<file path="config.mk">
export PLATFORM = ihp-sg13g2
export DESIGN_NAME = uart_tx_piso
export DESIGN_NICKNAME = d
export VERILOG_FILES = /design/src/rtl/uart_tx_piso.sv
export SDC_FILE = /design/constraint.sdc
export NUM_CORES = 1
export LEC_CHECK = 0
export BUFFER_PORTS_ARGS = -buffer_cell sg13g2_buf_2
export CAP_MARGIN = 20
export CORE_MARGIN = 24
export CORE_UTILIZATION = 28
export CTS_CLUSTER_DIAMETER = 60
export DETAILED_ROUTE_END_ITERATION = 8
export PLACE_DENSITY_LB_ADDON = 0.2
export SLEW_MARGIN = 20
export SYNTH_ARGS = -nofsm -noshare
export SYNTH_HDL_FRONTEND = slang
export SYNTH_SLANG_ARGS = --single-unit
</file>
<file path="constraint.sdc">
create_clock -name clk -period 1.1 [get_ports clk]
set_clock_uncertainty 0.15 [all_clocks]
set_input_delay 0.22 -clock clk [delete_from_list [all_inputs] [get_ports clk]]
set_output_delay 0.22 -clock clk [all_outputs]
set_load 0.1 [all_outputs]
</file>
<file path="src/rtl/uart_tx_piso.sv">
// UART transmit shifter: latches a parallel word and serialises it as a
// start / data (LSB first) / optional parity / stop frame on baud ticks.
module uart_tx_piso #(
    parameter int DATA_BITS  = 8,
    parameter int PARITY_EN  = 0,
    parameter int PARITY_ODD = 0,
    parameter int STOP_BITS  = 1
) (
    input  logic                 clk,
    input  logic                 rst_n,
    input  logic                 tick,
    input  logic                 tx_start,
    input  logic [DATA_BITS-1:0] data_in,
    output logic                 tx,
    output logic                 tx_busy,
    output logic                 tx_done
);

    localparam int CNT_W = $clog2(DATA_BITS + 1);
    localparam logic [CNT_W-1:0] LAST_BIT  = CNT_W'(DATA_BITS - 1);
    localparam logic             LAST_STOP = 1'(STOP_BITS - 1);

    typedef enum logic [2:0] {
        S_IDLE   = 3'd0,
        S_SYNC   = 3'd1,
        S_START  = 3'd2,
        S_DATA   = 3'd3,
        S_PARITY = 3'd4,
        S_STOP   = 3'd5
    } state_t;

    function automatic logic frame_parity(input logic [DATA_BITS-1:0] word);
        return (^word) ^ (PARITY_ODD != 0);
    endfunction

    state_t               state_r;
    logic [DATA_BITS-1:0] shift_r;
    logic                 parity_r;
    logic [CNT_W-1:0]     bit_cnt_r;
    logic                 stop_cnt_r;
    logic                 tx_r;
    logic                 busy_r;
    logic                 done_r;

    // Frame sequencer; tx is registered one state ahead so it changes on the tick edge itself.
    always_ff @(posedge clk or negedge rst_n) begin
        if (!rst_n) begin
            state_r    <= S_IDLE;
            shift_r    <= {DATA_BITS{1'b0}};
            parity_r   <= 1'b0;
            bit_cnt_r  <= {CNT_W{1'b0}};
            stop_cnt_r <= 1'b0;
            tx_r       <= 1'b1;
            busy_r     <= 1'b0;
            done_r     <= 1'b0;
        end else begin
            done_r <= 1'b0;
            case (state_r)
                S_IDLE: begin
                    tx_r <= 1'b1;
                    // A tick in the accept cycle is deliberately ignored; SYNC absorbs it.
                    if (tx_start) begin
                        shift_r    <= data_in;
                        parity_r   <= frame_parity(data_in);
                        bit_cnt_r  <= {CNT_W{1'b0}};
                        stop_cnt_r <= 1'b0;
                        busy_r     <= 1'b1;
                        state_r    <= S_SYNC;
                    end
                end
                S_SYNC: begin
                    if (tick) begin
                        tx_r    <= 1'b0;
                        state_r <= S_START;
                    end
                end
                S_START: begin
                    if (tick) begin
                        tx_r      <= shift_r[0];
                        bit_cnt_r <= {CNT_W{1'b0}};
                        state_r   <= S_DATA;
                    end
                end
                S_DATA: begin
                    if (tick) begin
                        shift_r   <= {1'b0, shift_r[DATA_BITS-1:1]};
                        bit_cnt_r <= bit_cnt_r + {{(CNT_W-1){1'b0}}, 1'b1};
                        if (bit_cnt_r == LAST_BIT) begin
                            if (PARITY_EN != 0) begin
                                tx_r    <= parity_r;
                                state_r <= S_PARITY;
                            end else begin
                                tx_r       <= 1'b1;
                                stop_cnt_r <= 1'b0;
                                state_r    <= S_STOP;
                            end
                        end else begin
                            tx_r <= shift_r[1];
                        end
                    end
                end
                S_PARITY: begin
                    if (tick) begin
                        tx_r       <= 1'b1;
                        stop_cnt_r <= 1'b0;
                        state_r    <= S_STOP;
                    end
                end
                S_STOP: begin
                    if (tick) begin
                        if (stop_cnt_r == LAST_STOP) begin
                            tx_r    <= 1'b1;
                            busy_r  <= 1'b0;
                            done_r  <= 1'b1;
                            state_r <= S_IDLE;
                        end else begin
                            stop_cnt_r <= 1'b1;
                        end
                    end
                end
                default: begin
                    tx_r    <= 1'b1;
                    busy_r  <= 1'b0;
                    state_r <= S_IDLE;
                end
            endcase
        end
    end

    assign tx      = tx_r;
    assign tx_busy = busy_r;
    assign tx_done = done_r;

endmodule
</file>
==> results of run 1 <==
[cell usage in the layout, fill, tap and decap left out, types with 4 or more instances in the layout]
cell      netlist  final
buf_2           0     19
nand2_1         5      5
inv_1           5      7
o21ai_1         9      9
buf_4           1      6
nor3_1          8      7
dfrbpq_1       18     15
a21oi_1         4      4
nor2_1          8      8
buf_1           0     15
mux2_1         15     15
[where the power goes]
| group | switching [mW] | total (mW) | internal [mW] |
|---|---|---|---|
| registers | 0.108 | 1.34 | 1.24 |
| clock network | 0.166 | 0.339 | 0.173 |
| logic | 0.459 | 0.938 | 0.479 |
| total | 0.733 | 2.62 | 1.89 |
[registers in the layout, indices dropped and copies added, names as in the netlist]
name / flops
tx_done: 1
bit_cnt_r: 4
tx_busy: 1
tx: 1
shift_r: 8
state_r: 3
[final timing paths]
path / start / end / slack (ns) / depth (start not counted)
setup reg to reg: state_r[1] / shift_r[6] / 0.08 / 6
hold reg to reg: tx / tx / 0.16 / 1
max in group asynchronous: rst_n / shift_r[2] / 0.51 / 2
hold / removal: rst_n / bit_cnt_r[1] / 0.09 / 1
setup / recovery: state_r[1] / shift_r[6] / 0.08 / 6
min in group clk: data_in[7] / shift_r[7] / 0.13 / 3
[routing by layer]
metal   vias to the layer above  part of all wire  track usage  routed length, um
Metal1                      429                 -            -                  -
Metal2                      336              0.57      0.07743               1762
Metal3                       12              0.40      0.04318               1245
Metal4                        0             0.022            0                 69
Metal5                        -                 0            0                  0
[kinds of logic (layout without fill, tap and decap cells)]
logic type / Yosys count / in the layout / synth area share
compound gates: 17 / 17 / 0.09252
buf+inv: 10 / 48 / 0.08753
flops: 18 / 18 / 0.4890
mux: 15 / 15 / 0.1509
simple gates: 36 / 36 / 0.1801
[worst max-delay path, cell delays in order (launching register included)]
cell      delay, ns
dfrbpq_2       0.21
buf_2          0.09
inv_1          0.04
nand2_1        0.06
a21oi_2        0.09
buf_8          0.10
mux2_1         0.16
[final cells by class]
type	instances	share of cell area
Sequential cell	18	0.4248
Clock buffer	5	0.03475
Inverter	5	0.01303
Multi-Input combinational cell	68	0.3692
Timing Repair Buffer	36	0.1529
Clock inverter	2	0.005213
[stage by stage]
| step | TNS, ns | hold WS [ns] |
|---|---|---|
| after floorplan | 0 | 0.1220 |
| after detailed placement | -0.1837 | 0.1571 |
| after global placement | -0.07272 | 0.1411 |
| after CTS | 0 | 0.08152 |
| final | 0 | 0.08827 |
| after global routing | 0 | 0.07606 |
[repair_timing]
| item | 4_1_cts | 5_1_grt |
|---|---|---|
| setup buffers | 0 | 3 |
| setup endpoints to repair | 7 | 11 |
| resized for setup | 1 | 4 |
| pin swaps | 0 | 2 |
==> results.md, run 1 <==
* Status: finished clean
* DRC at 0
* Antenna cell count at 0
* Clk slew on worst S/H paths at 0.04 ns
* Dpl cells at 124
* Area of the multi-input gates at 771.1 um2
* Tap Count at 0
* #FFs+latches synth at 18
* WP data arrival at 0.95 ns
* Die width at 128.3 um
* Dpl hpwl at 2366 um
* Synthesized cell area at 1804 um2
* CTS tree: built
* Layout Area Growth over Synthesis at 15.79%
* Hold WC Path Type: in -> async
* H-tree depth at 2
* Syn Area/Cell at 18.79 um2
* Number of global-route vias before repair at 822
* VDD IR max at 3.548 mV
* Place WS at -0.03223 ns
* Area after DPL at 1969 um2
* Cts-stage hold buffer count at 0
* Die height at 128.3 um
* Fin area at 2088 um2
* Nets at 146
* Final min period at 1.022 ns
* Finished Layout Cells at 134
* Initial antenna violation count at 0
* Max-cap viol count at 0
* Leakage power at 255.6 nW
* Syn_nets at 108
* Worst-Margin Slew at 0.2160 ns
* Via Count at 777
* Area leader, netlist: dfrbpq_1
* PnR Total Power at 2.622 mW
* Largest cells by area after synthesis: dfrbpq_1, mux2_1, o21ai_1, nor3_1, buf_8
* # fillers at 406
* Avg WL per Cell at 22.96 um
* Die area at 16450 um2
* Clock Root Buffer: buf_4
* Pwr/cell area at 1255 nW/um2
* Pin count of the biggest net entering global routing at 9
* TritonCTS buffer count at 5
* Num ports at 15
* Crit path max fanout at 8
* Synth Instances at 96
* Slew Limit Fails at 0
* Proportion of layout cells with a drive suffix above 1 at 0.2537
* Unrepaired setup endpoints after global routing: false
* Yosys cell types at 24
* Total grt overflow at 0
* Clock Sinks at 18
* Final worst setup slack at 0.07777 ns
* CTS max path bufs at 2
* Worst relative slew slack at 0.9138
* GRT Util Overall at 0.02912
* CP startpoint kind: register
* Number of max-fanout violations in the final report at 0
* Most frequent cell after synthesis: dfrbpq_1
* Most frequent cells after synthesis: dfrbpq_1, mux2_1, o21ai_1, nor2_1, nor3_1
* FP Rows at 20
* First-pass GRT wire length at 5018 um
* RD Place Congestion at 0.4384
* Top FF cell, synth: dfrbpq_1
* Required time of the worst setup path at 1.02 ns
* Vias per cell at 5.799
* Starting density of the core at 0.2976
* CP Class: reg -> reg
* Final setup vio count at 0
* Final hold vios at 0
* CP endpoint kind: register
* Port buffer count at 14
* Clk Latency, worst-skew pair at 0.19 ns
* Ys Warns at 1
* First-pass DRT Iterations at 4
* Share of the synthesized area in the top cell type at 0.4890
* Max Clock Freq at 978.3 MHz
* WL final at 3077 um
* Register area share after synthesis at 0.4890
* DRT antenna net count at 0
* Final Cycle Share at 0.9293
* Core Area at 6060 um2
* Seq. cell area at 887.2 um2
* Post-Route Utilization at 0.3446
* DRT iter0 DRCs at 43
(Power assumes the default switching activity.)
==> run 2: changes to the inputs <==
Settings changed: REMOVE_ABC_BUFFERS from default to 1.
==> run 2 against run 1 <==
Against the previous run: first-iteration DRC count shrank 65%; total power shrank 0.64%; cell count grew 2.2%; register-to-register slack lost 0.04 ns; maximum frequency shrank 3.6%; combinational power shrank 1%; largest power group unchanged.
==> results.md, run 2 (same netlist as run 1, synthesis figures left out) <==
* Total grt overflow at 0 (unchanged)
* Final hold vios at 0 (unchanged)
* Leakage power at 255.3 nW (about the same)
* Pwr/cell area at 1239 nW/um2 (-1.3%)
* Layout Area Growth over Synthesis at 16.60%
* Crit-path slowest cell: or4_1
* Proportion of layout cells with a drive suffix above 1 at 0.2555 (+0.001743)
* First-pass DRT Iterations at 4 (unchanged)
* Max Clock Freq at 943.0 MHz (-3.6%)
* Nets at 149 (+2.1%)
* Area of the multi-input gates at 767.5 um2 (-0.47%)
* Worst-Margin Slew at 0.2147 ns (-0.001325 ns)
* Via Count at 775 (-0.26%)
* CP endpoint kind: register
* Pin count of the biggest net entering global routing at 9 (unchanged)
* Clk slew on worst S/H paths at 0.04 ns (about the same)
* Part of the power in registers at 0.517 (+0.004)
* CTS max path bufs at 2 (unchanged)
* Slew Limit Fails at 0 (unchanged)
* Seq. cell area at 887.2 um2 (unchanged)
* DRC at 0 (unchanged)
* Biggest regs: shift_r: 8 flops, bit_cnt_r: 4 flops, state_r: 3 flops
* Logic pwr share at 0.356 (-0.002)
* RD Place Congestion at 0.4255 (-2.9%)
* DRT iter0 DRCs at 15 (-65%)
* Number of global-route vias before repair at 767 (-6.7%)
* Int Pwr at 1.880 mW (-0.48%)
* Fin area at 2103 um2 (+0.70%)
* WL final at 3055 um (-0.71%)
* Port buffer count at 14 (unchanged)
* Initial antenna violation count at 0 (unchanged)
* Final setup vio count at 0 (unchanged)
* First-pass GRT wire length at 4644 um (-7.5%)
* Final Cycle Share at 0.9640 (+0.03470)
* Die area at 16450 um2 (unchanged)
* Max FFs per register at 8 (unchanged)
* DRT antenna net count at 0 (unchanged)
* Clock share of power at 0.127 (-0.002)
* Dpl hpwl at 2273 um (-4.0%)
* Antenna cell count at 0 (unchanged)
* Crit-path cells: buf_1, nor2_1, a22oi_1, or4_1, o21ai_1
* Avg WL per Cell at 22.30 um (-2.9%)
* Fin Setup TNS at 0 ns (unchanged)
* Area after DPL at 1949 um2 (-1.0%)
* Clock Sinks at 18 (unchanged)
* Die height at 128.3 um (unchanged)
* CP startpoint kind: register
* Largest Register: shift_r
* P_sw at 0.7252 mW (-1.1%)
* Status: finished clean
* Die width at 128.3 um (unchanged)
* TritonCTS buffer count at 5 (unchanged)
* H-tree depth at 2 (unchanged)
* CTS tree: built
* FP Rows at 20 (unchanged)
* Num ports at 15 (unchanged)
* Final min period at 1.060 ns (+0.03817 ns)
* Tap Count at 0 (unchanged)
* VDD IR max at 4.923 mV (+39%)
* Switching part of the total power at 0.2784 (-0.001216)
* Number of max-fanout violations in the final report at 0 (unchanged)
* Worst relative slew slack at 0.9144 (about the same)
* Vias per cell at 5.657 (-2.4%)
* GRT Util Overall at 0.02599 (-0.003131)
* Crit path max fanout at 7 (-1)
* Max-cap viol count at 0 (unchanged)
* Commonest cells after routing, fill and taps aside: buf_2, buf_1, mux2_1, dfrbpq_1, o21ai_1
* Required time of the worst setup path at 1.01 ns (about the same)
* Hold WC Path Type: in -> async
* WP data arrival at 0.97 ns (+0.02 ns)
* CP max stage delay at 0.24 ns (+0.03 ns)
* Starting density of the core at 0.2976 (unchanged)
* Core Area at 6060 um2 (unchanged)
* Clk Latency, worst-skew pair at 0.19 ns (about the same)
* # fillers at 406 (unchanged)
* Clock Root Buffer: buf_4
* Most common cell after layout, fill and taps aside: buf_2
* CP Class: reg -> reg
[run 2: changes by cell type in the layout (fill, tap and decap cells not counted)]
cell | previous run | this run
buf_4 | 6 | 5
inv_1 | 7 | 6
nand2_2 | 1 | 2
nor3_1 | 7 | 8
buf_1 | 15 | 18
nor3_2 | 1 | 0
buf_2 | 19 | 20
nand2_1 | 5 | 4
inv_2 | 0 | 1
[run 2: metal layers]
metal	track usage	share of wire	vias up	routed length, um
Metal5	0	0	-	0
Metal1	-	-	436	-
Metal4	0	0.011	0	33
Metal3	0.04186	0.40	11	1215
Metal2	0.06477	0.59	328	1805
[run 2: layout make-up]
| type | count | area share |
|---|---|---|
| clock buffers | 5 | 0.03451 |
| flip-flops and latches | 18 | 0.4219 |
| inverters | 5 | 0.01381 |
| multi-input cells | 68 | 0.3650 |
| repair buffers | 39 | 0.1596 |
| clock inverters | 2 | 0.005177 |
[run 2: power by group through the flow]
stage	sequential, mW	clock [mW]	combinational, mW
floorplan	1.41	0	0.583
global placement	1.36	0	0.872
detailed placement	1.36	0	0.888
CTS	1.35	0.342	0.886
global route	1.37	0.370	1.02
finish	1.35	0.331	0.928
[run 2: path summary, 6_finish.rpt]
path	startpoint	to	slack (ns)	cells after the start
worst max-delay path	state_r[1]	state_r[2]	0.04	5
min in group clk	data_in[7]	shift_r[7]	0.14	3
worst min register to register	bit_cnt_r[2]	bit_cnt_r[2]	0.15	1
worst max register to register	state_r[1]	state_r[2]	0.04	5
max in group asynchronous	rst_n	shift_r[3]	0.49	2
worst min-delay path	rst_n	tx_busy	0.11	1
[run 2: critical path, delay by kind of cell, from the launching register on]
kind / cells / cell delay, ns
and+or+nand+nor: 2 / 0.32
DFF: 1 / 0.21
AOI/OAI and AO/OA: 2 / 0.15
buffers and inverters: 1 / 0.11
[run 2: what timing repair did]
item,in CTS,in global routing
gates resized for setup,0,5
setup buffers,0,8
hold buffers,0,0
endpoints found under the setup margin,0,13
[run 2: metrics by stage]
step                cells  utilization  hold slack, ns  worst slack [ns]  power, mW
floorplan              91            -          0.1220           -0.2108      1.989
global placement      122       0.3216          0.1484         0.0002701      2.228
detailed placement    122       0.3216          0.1485          -0.01084      2.246
CTS                   129       0.3353          0.1127          0.008797      2.578
global route          137       0.3470          0.1094          -0.01155      2.761
finish                137       0.3470          0.1112           0.03959      2.605
==> run 3: changes to the inputs <==
--- a/config.mk
+++ b/config.mk
@@ -8,5 +8,5 @@
 export BUFFER_PORTS_ARGS = -buffer_cell sg13g2_buf_2
 export CAP_MARGIN = 20
-export CORE_MARGIN = 24
+export CORE_MARGIN = 20
 export CORE_UTILIZATION = 28
 export CTS_CLUSTER_DIAMETER = 60
==> constraint.sdc (replaced) <==
create_clock -name clk -period 1.04 [get_ports clk]
set_clock_uncertainty 0.15 [all_clocks]
set_input_delay 0.312 -clock clk [delete_from_list [all_inputs] [get_ports clk]]
set_output_delay 0.312 -clock clk [all_outputs]
set_load 0.1 [all_outputs]
==> run 3 against run 2 <==
Against the previous run: the flow now finishes with violations (negative setup slack); sequential power is 5% higher; critical path depth is 2 higher; combinational power is 20% higher; via count is 4.0% higher; cell count is 8.0% higher; non-clock buffer count is 11 higher; total power is 10% higher; global-route usage is 0.48 points higher; first-iteration DRC count is 20% lower; largest power group unchanged.
==> results.md, run 3 (same netlist as run 1, synthesis figures left out) <==
* Status: finished, violations left
* Failing checks: negative setup slack
* Area of the multi-input gates at 782.0 um2 (+1.9%)
* CP Class: reg -> reg
* Slew Limit Fails at 0 (unchanged)
* Avg WL per Cell at 20.07 um (-10%)
* Number of global-route vias before repair at 873 (+14%)
* Biggest regs: shift_r: 8 flops, bit_cnt_r: 4 flops, state_r: 3 flops
* Crit-path slowest cell: dfrbpq_2
* Final setup vio count at 6 (+6)
* DRT iter0 DRCs at 12 (-3)
* First-pass DRT Iterations at 3 (-1)
* Worst hold slack at 0.1516 ns (+0.04033 ns)
* Worst-Margin Slew at 0.1859 ns (-0.02885 ns)
* Final worst setup slack at -0.01074 ns (-0.05034 ns)
* Fin area at 2288 um2 (+8.8%)
* Crit path max fanout at 4 (-3)
* DRC at 0 (unchanged)
* VDD IR max at 5.003 mV (+1.6%)
* GRT Util Overall at 0.03075 (+0.004762)
* Most common cell type on the critical path: o21ai_1
* Max FFs per register at 8 (unchanged)
* Total grt overflow at 0 (unchanged)
* # fillers at 395 (-2.7%)
* Int Pwr at 2.091 mW (+11%)
* Clk slew on worst S/H paths at 0.04 ns (about the same)
* FP Rows at 20 (unchanged)
* CP max stage delay at 0.20 ns (-0.04 ns)
* CTS tree: built
* Via Count at 806 (+4.0%)
* Part of the power in registers at 0.494 (-0.023)
* Pwr/cell area at 1257 nW/um2 (+1.4%)
* Vias per cell at 5.446 (-3.7%)
* Number of max-fanout violations in the final report at 0 (unchanged)
* R2R Setup Slk at -0.01 ns (-0.05 ns)
* TritonCTS buffer count at 5 (unchanged)
* CP endpoint kind: register
* Commonest cells after routing, fill and taps aside: buf_1, buf_2, dfrbpq_1, mux2_1, o21ai_1
* Worst relative slew slack at 0.9259 (+0.01150)
* Switching part of the total power at 0.2725 (-0.005839)
* Num ports at 15 (unchanged)
* Final hold vios at 0 (unchanged)
* Port buffer count at 14 (unchanged)
* Die height at 120.3 um (-6.2%)
* Most common cell after layout, fill and taps aside: buf_1
* Worst reg2reg path depth at 7 (+2)
* WP data arrival at 0.97 ns (about the same)
* Tap Count at 0 (unchanged)
* Critical path depth at 7 (+2)
* Starting density of the core at 0.2994 (+0.001793)
* Final min period at 1.051 ns (-0.009662 ns)
* Clock Sinks at 18 (unchanged)
* Core Area at 6024 um2 (-0.60%)
* RD Place Congestion at 0.4531 (+6.5%)
* P_sw at 0.7836 mW (+8.1%)
* CTS max path bufs at 2 (unchanged)
* Largest Register: shift_r
* Seq. cell area at 885.4 um2 (-0.20%)
* Max Clock Freq at 951.7 MHz (+0.92%)
* Post-Route Utilization at 0.3798 (+0.03281)
* Unrepaired setup endpoints after global routing: true
* H-tree depth at 2 (unchanged)
* CP startpoint kind: register
* Die width at 120.3 um (-6.2%)
* Dpl hpwl at 2279 um (+0.30%)
* Clock Root Buffer: buf_4
* Final Cycle Share at 1.010 (+0.04633)
* Cts-stage hold buffer count at 0 (unchanged)
* WHS Path Cells at 1
* Logic pwr share at 0.387 (+0.031)
* Initial antenna violation count at 0 (unchanged)
* Antenna cell count at 0 (unchanged)
* Crit-path cells: buf_8, nor2b_2, buf_1, a22oi_1, buf_2, o21ai_1, o21ai_1
* Clk Latency, worst-skew pair at 0.18 ns (about the same)
* PnR Total Power at 2.875 mW (+10%)
* Nets at 160 (+7.4%)
* Leakage power at 244.8 nW (-4.1%)
* Family with the most delay on the worst path: buffers and inverters
* First-pass GRT wire length at 4845 um (+4.3%)
* Required time of the worst setup path at 0.96 ns (-0.05 ns)
* Clock share of power at 0.119 (-0.008)
* Pin count of the biggest net entering global routing at 9 (unchanged)
* Max-cap viol count at 0 (unchanged)
* Area after DPL at 2092 um2 (+7.4%)
* Crit path buf inv count at 3 (+2)
* Die area at 14460 um2 (-12%)
* Hold WC Path Type: reg -> reg
* Proportion of layout cells with a drive suffix above 1 at 0.2770 (+0.02155)
* WL final at 2970 um (-2.8%)
* Layout Area Growth over Synthesis at 26.86%
* DRT antenna net count at 0 (unchanged)
[run 3: cell types whose count changed in the layout (fill, tap and decap cells not counted), sizes merged]
| cell | previous run | this run |
|---|---|---|
| buf | 44 | 55 |
[run 3: cell type report]
type / count / area share
Inverter: 5 / 0.01269
Clock buffer: 5 / 0.03172
Timing Repair Buffer: 50 / 0.2220
Sequential cell: 18 / 0.3870
Multi-Input combinational cell: 68 / 0.3418
Clock inverter: 2 / 0.004758
[run 3: metal layers]
metal,wire [um],GRT usage
Metal2,1777,0.08029
Metal3,1175,0.04696
Metal4,17,0
Metal5,0,0
[run 3: metrics by stage]
step           worst slack (ns)  std cells   TNS, ns
4_1_cts                -0.01200        144  -0.04973
5_1_grt                -0.08276        148   -0.6542
2_1_floorplan           -0.2708         91    -3.253
6_report               -0.01074        148  -0.02908
3_3_place_gp            -0.1459        136    -1.676
3_5_place_dp            -0.1712        136    -1.933
[run 3: power by group through the flow]
stage | sequential, mW | combinational (mW) | clock, mW
global placement | 1.42 | 0.992 | 0
detailed placement | 1.42 | 1.01 | 0
global route | 1.45 | 1.21 | 0.383
floorplan | 1.49 | 0.617 | 0
finish | 1.42 | 1.11 | 0.343
CTS | 1.42 | 1.04 | 0.357
[run 3: timing repair]
| action | in CTS | in global routing |
|---|---|---|
| gates resized for setup | 5 | 9 |
| setup endpoints to repair | 13 | 17 |
| hold endpoints to repair | 0 | 0 |
| pin swaps | 2 | 9 |
| setup buffers | 1 | 4 |
[run 3: final timing paths]
path,startpoint,endpoint
setup / recovery,state_r[0],bit_cnt_r[1]
hold / removal,bit_cnt_r[2],bit_cnt_r[2]
setup reg to reg,state_r[0],bit_cnt_r[1]
hold reg to reg,bit_cnt_r[2],bit_cnt_r[2]
max in group asynchronous,rst_n,shift_r[1]
min in group asynchronous,rst_n,tx_busy
[run 3: worst reg2reg max path: stages, from the launching register on]
cell and delay, ns:
dfrbpq_2 0.20, buf_8 0.08, nor2b_2 0.08, buf_1 0.09
a22oi_1 0.09, buf_2 0.10, o21ai_1 0.09, o21ai_1 0.06
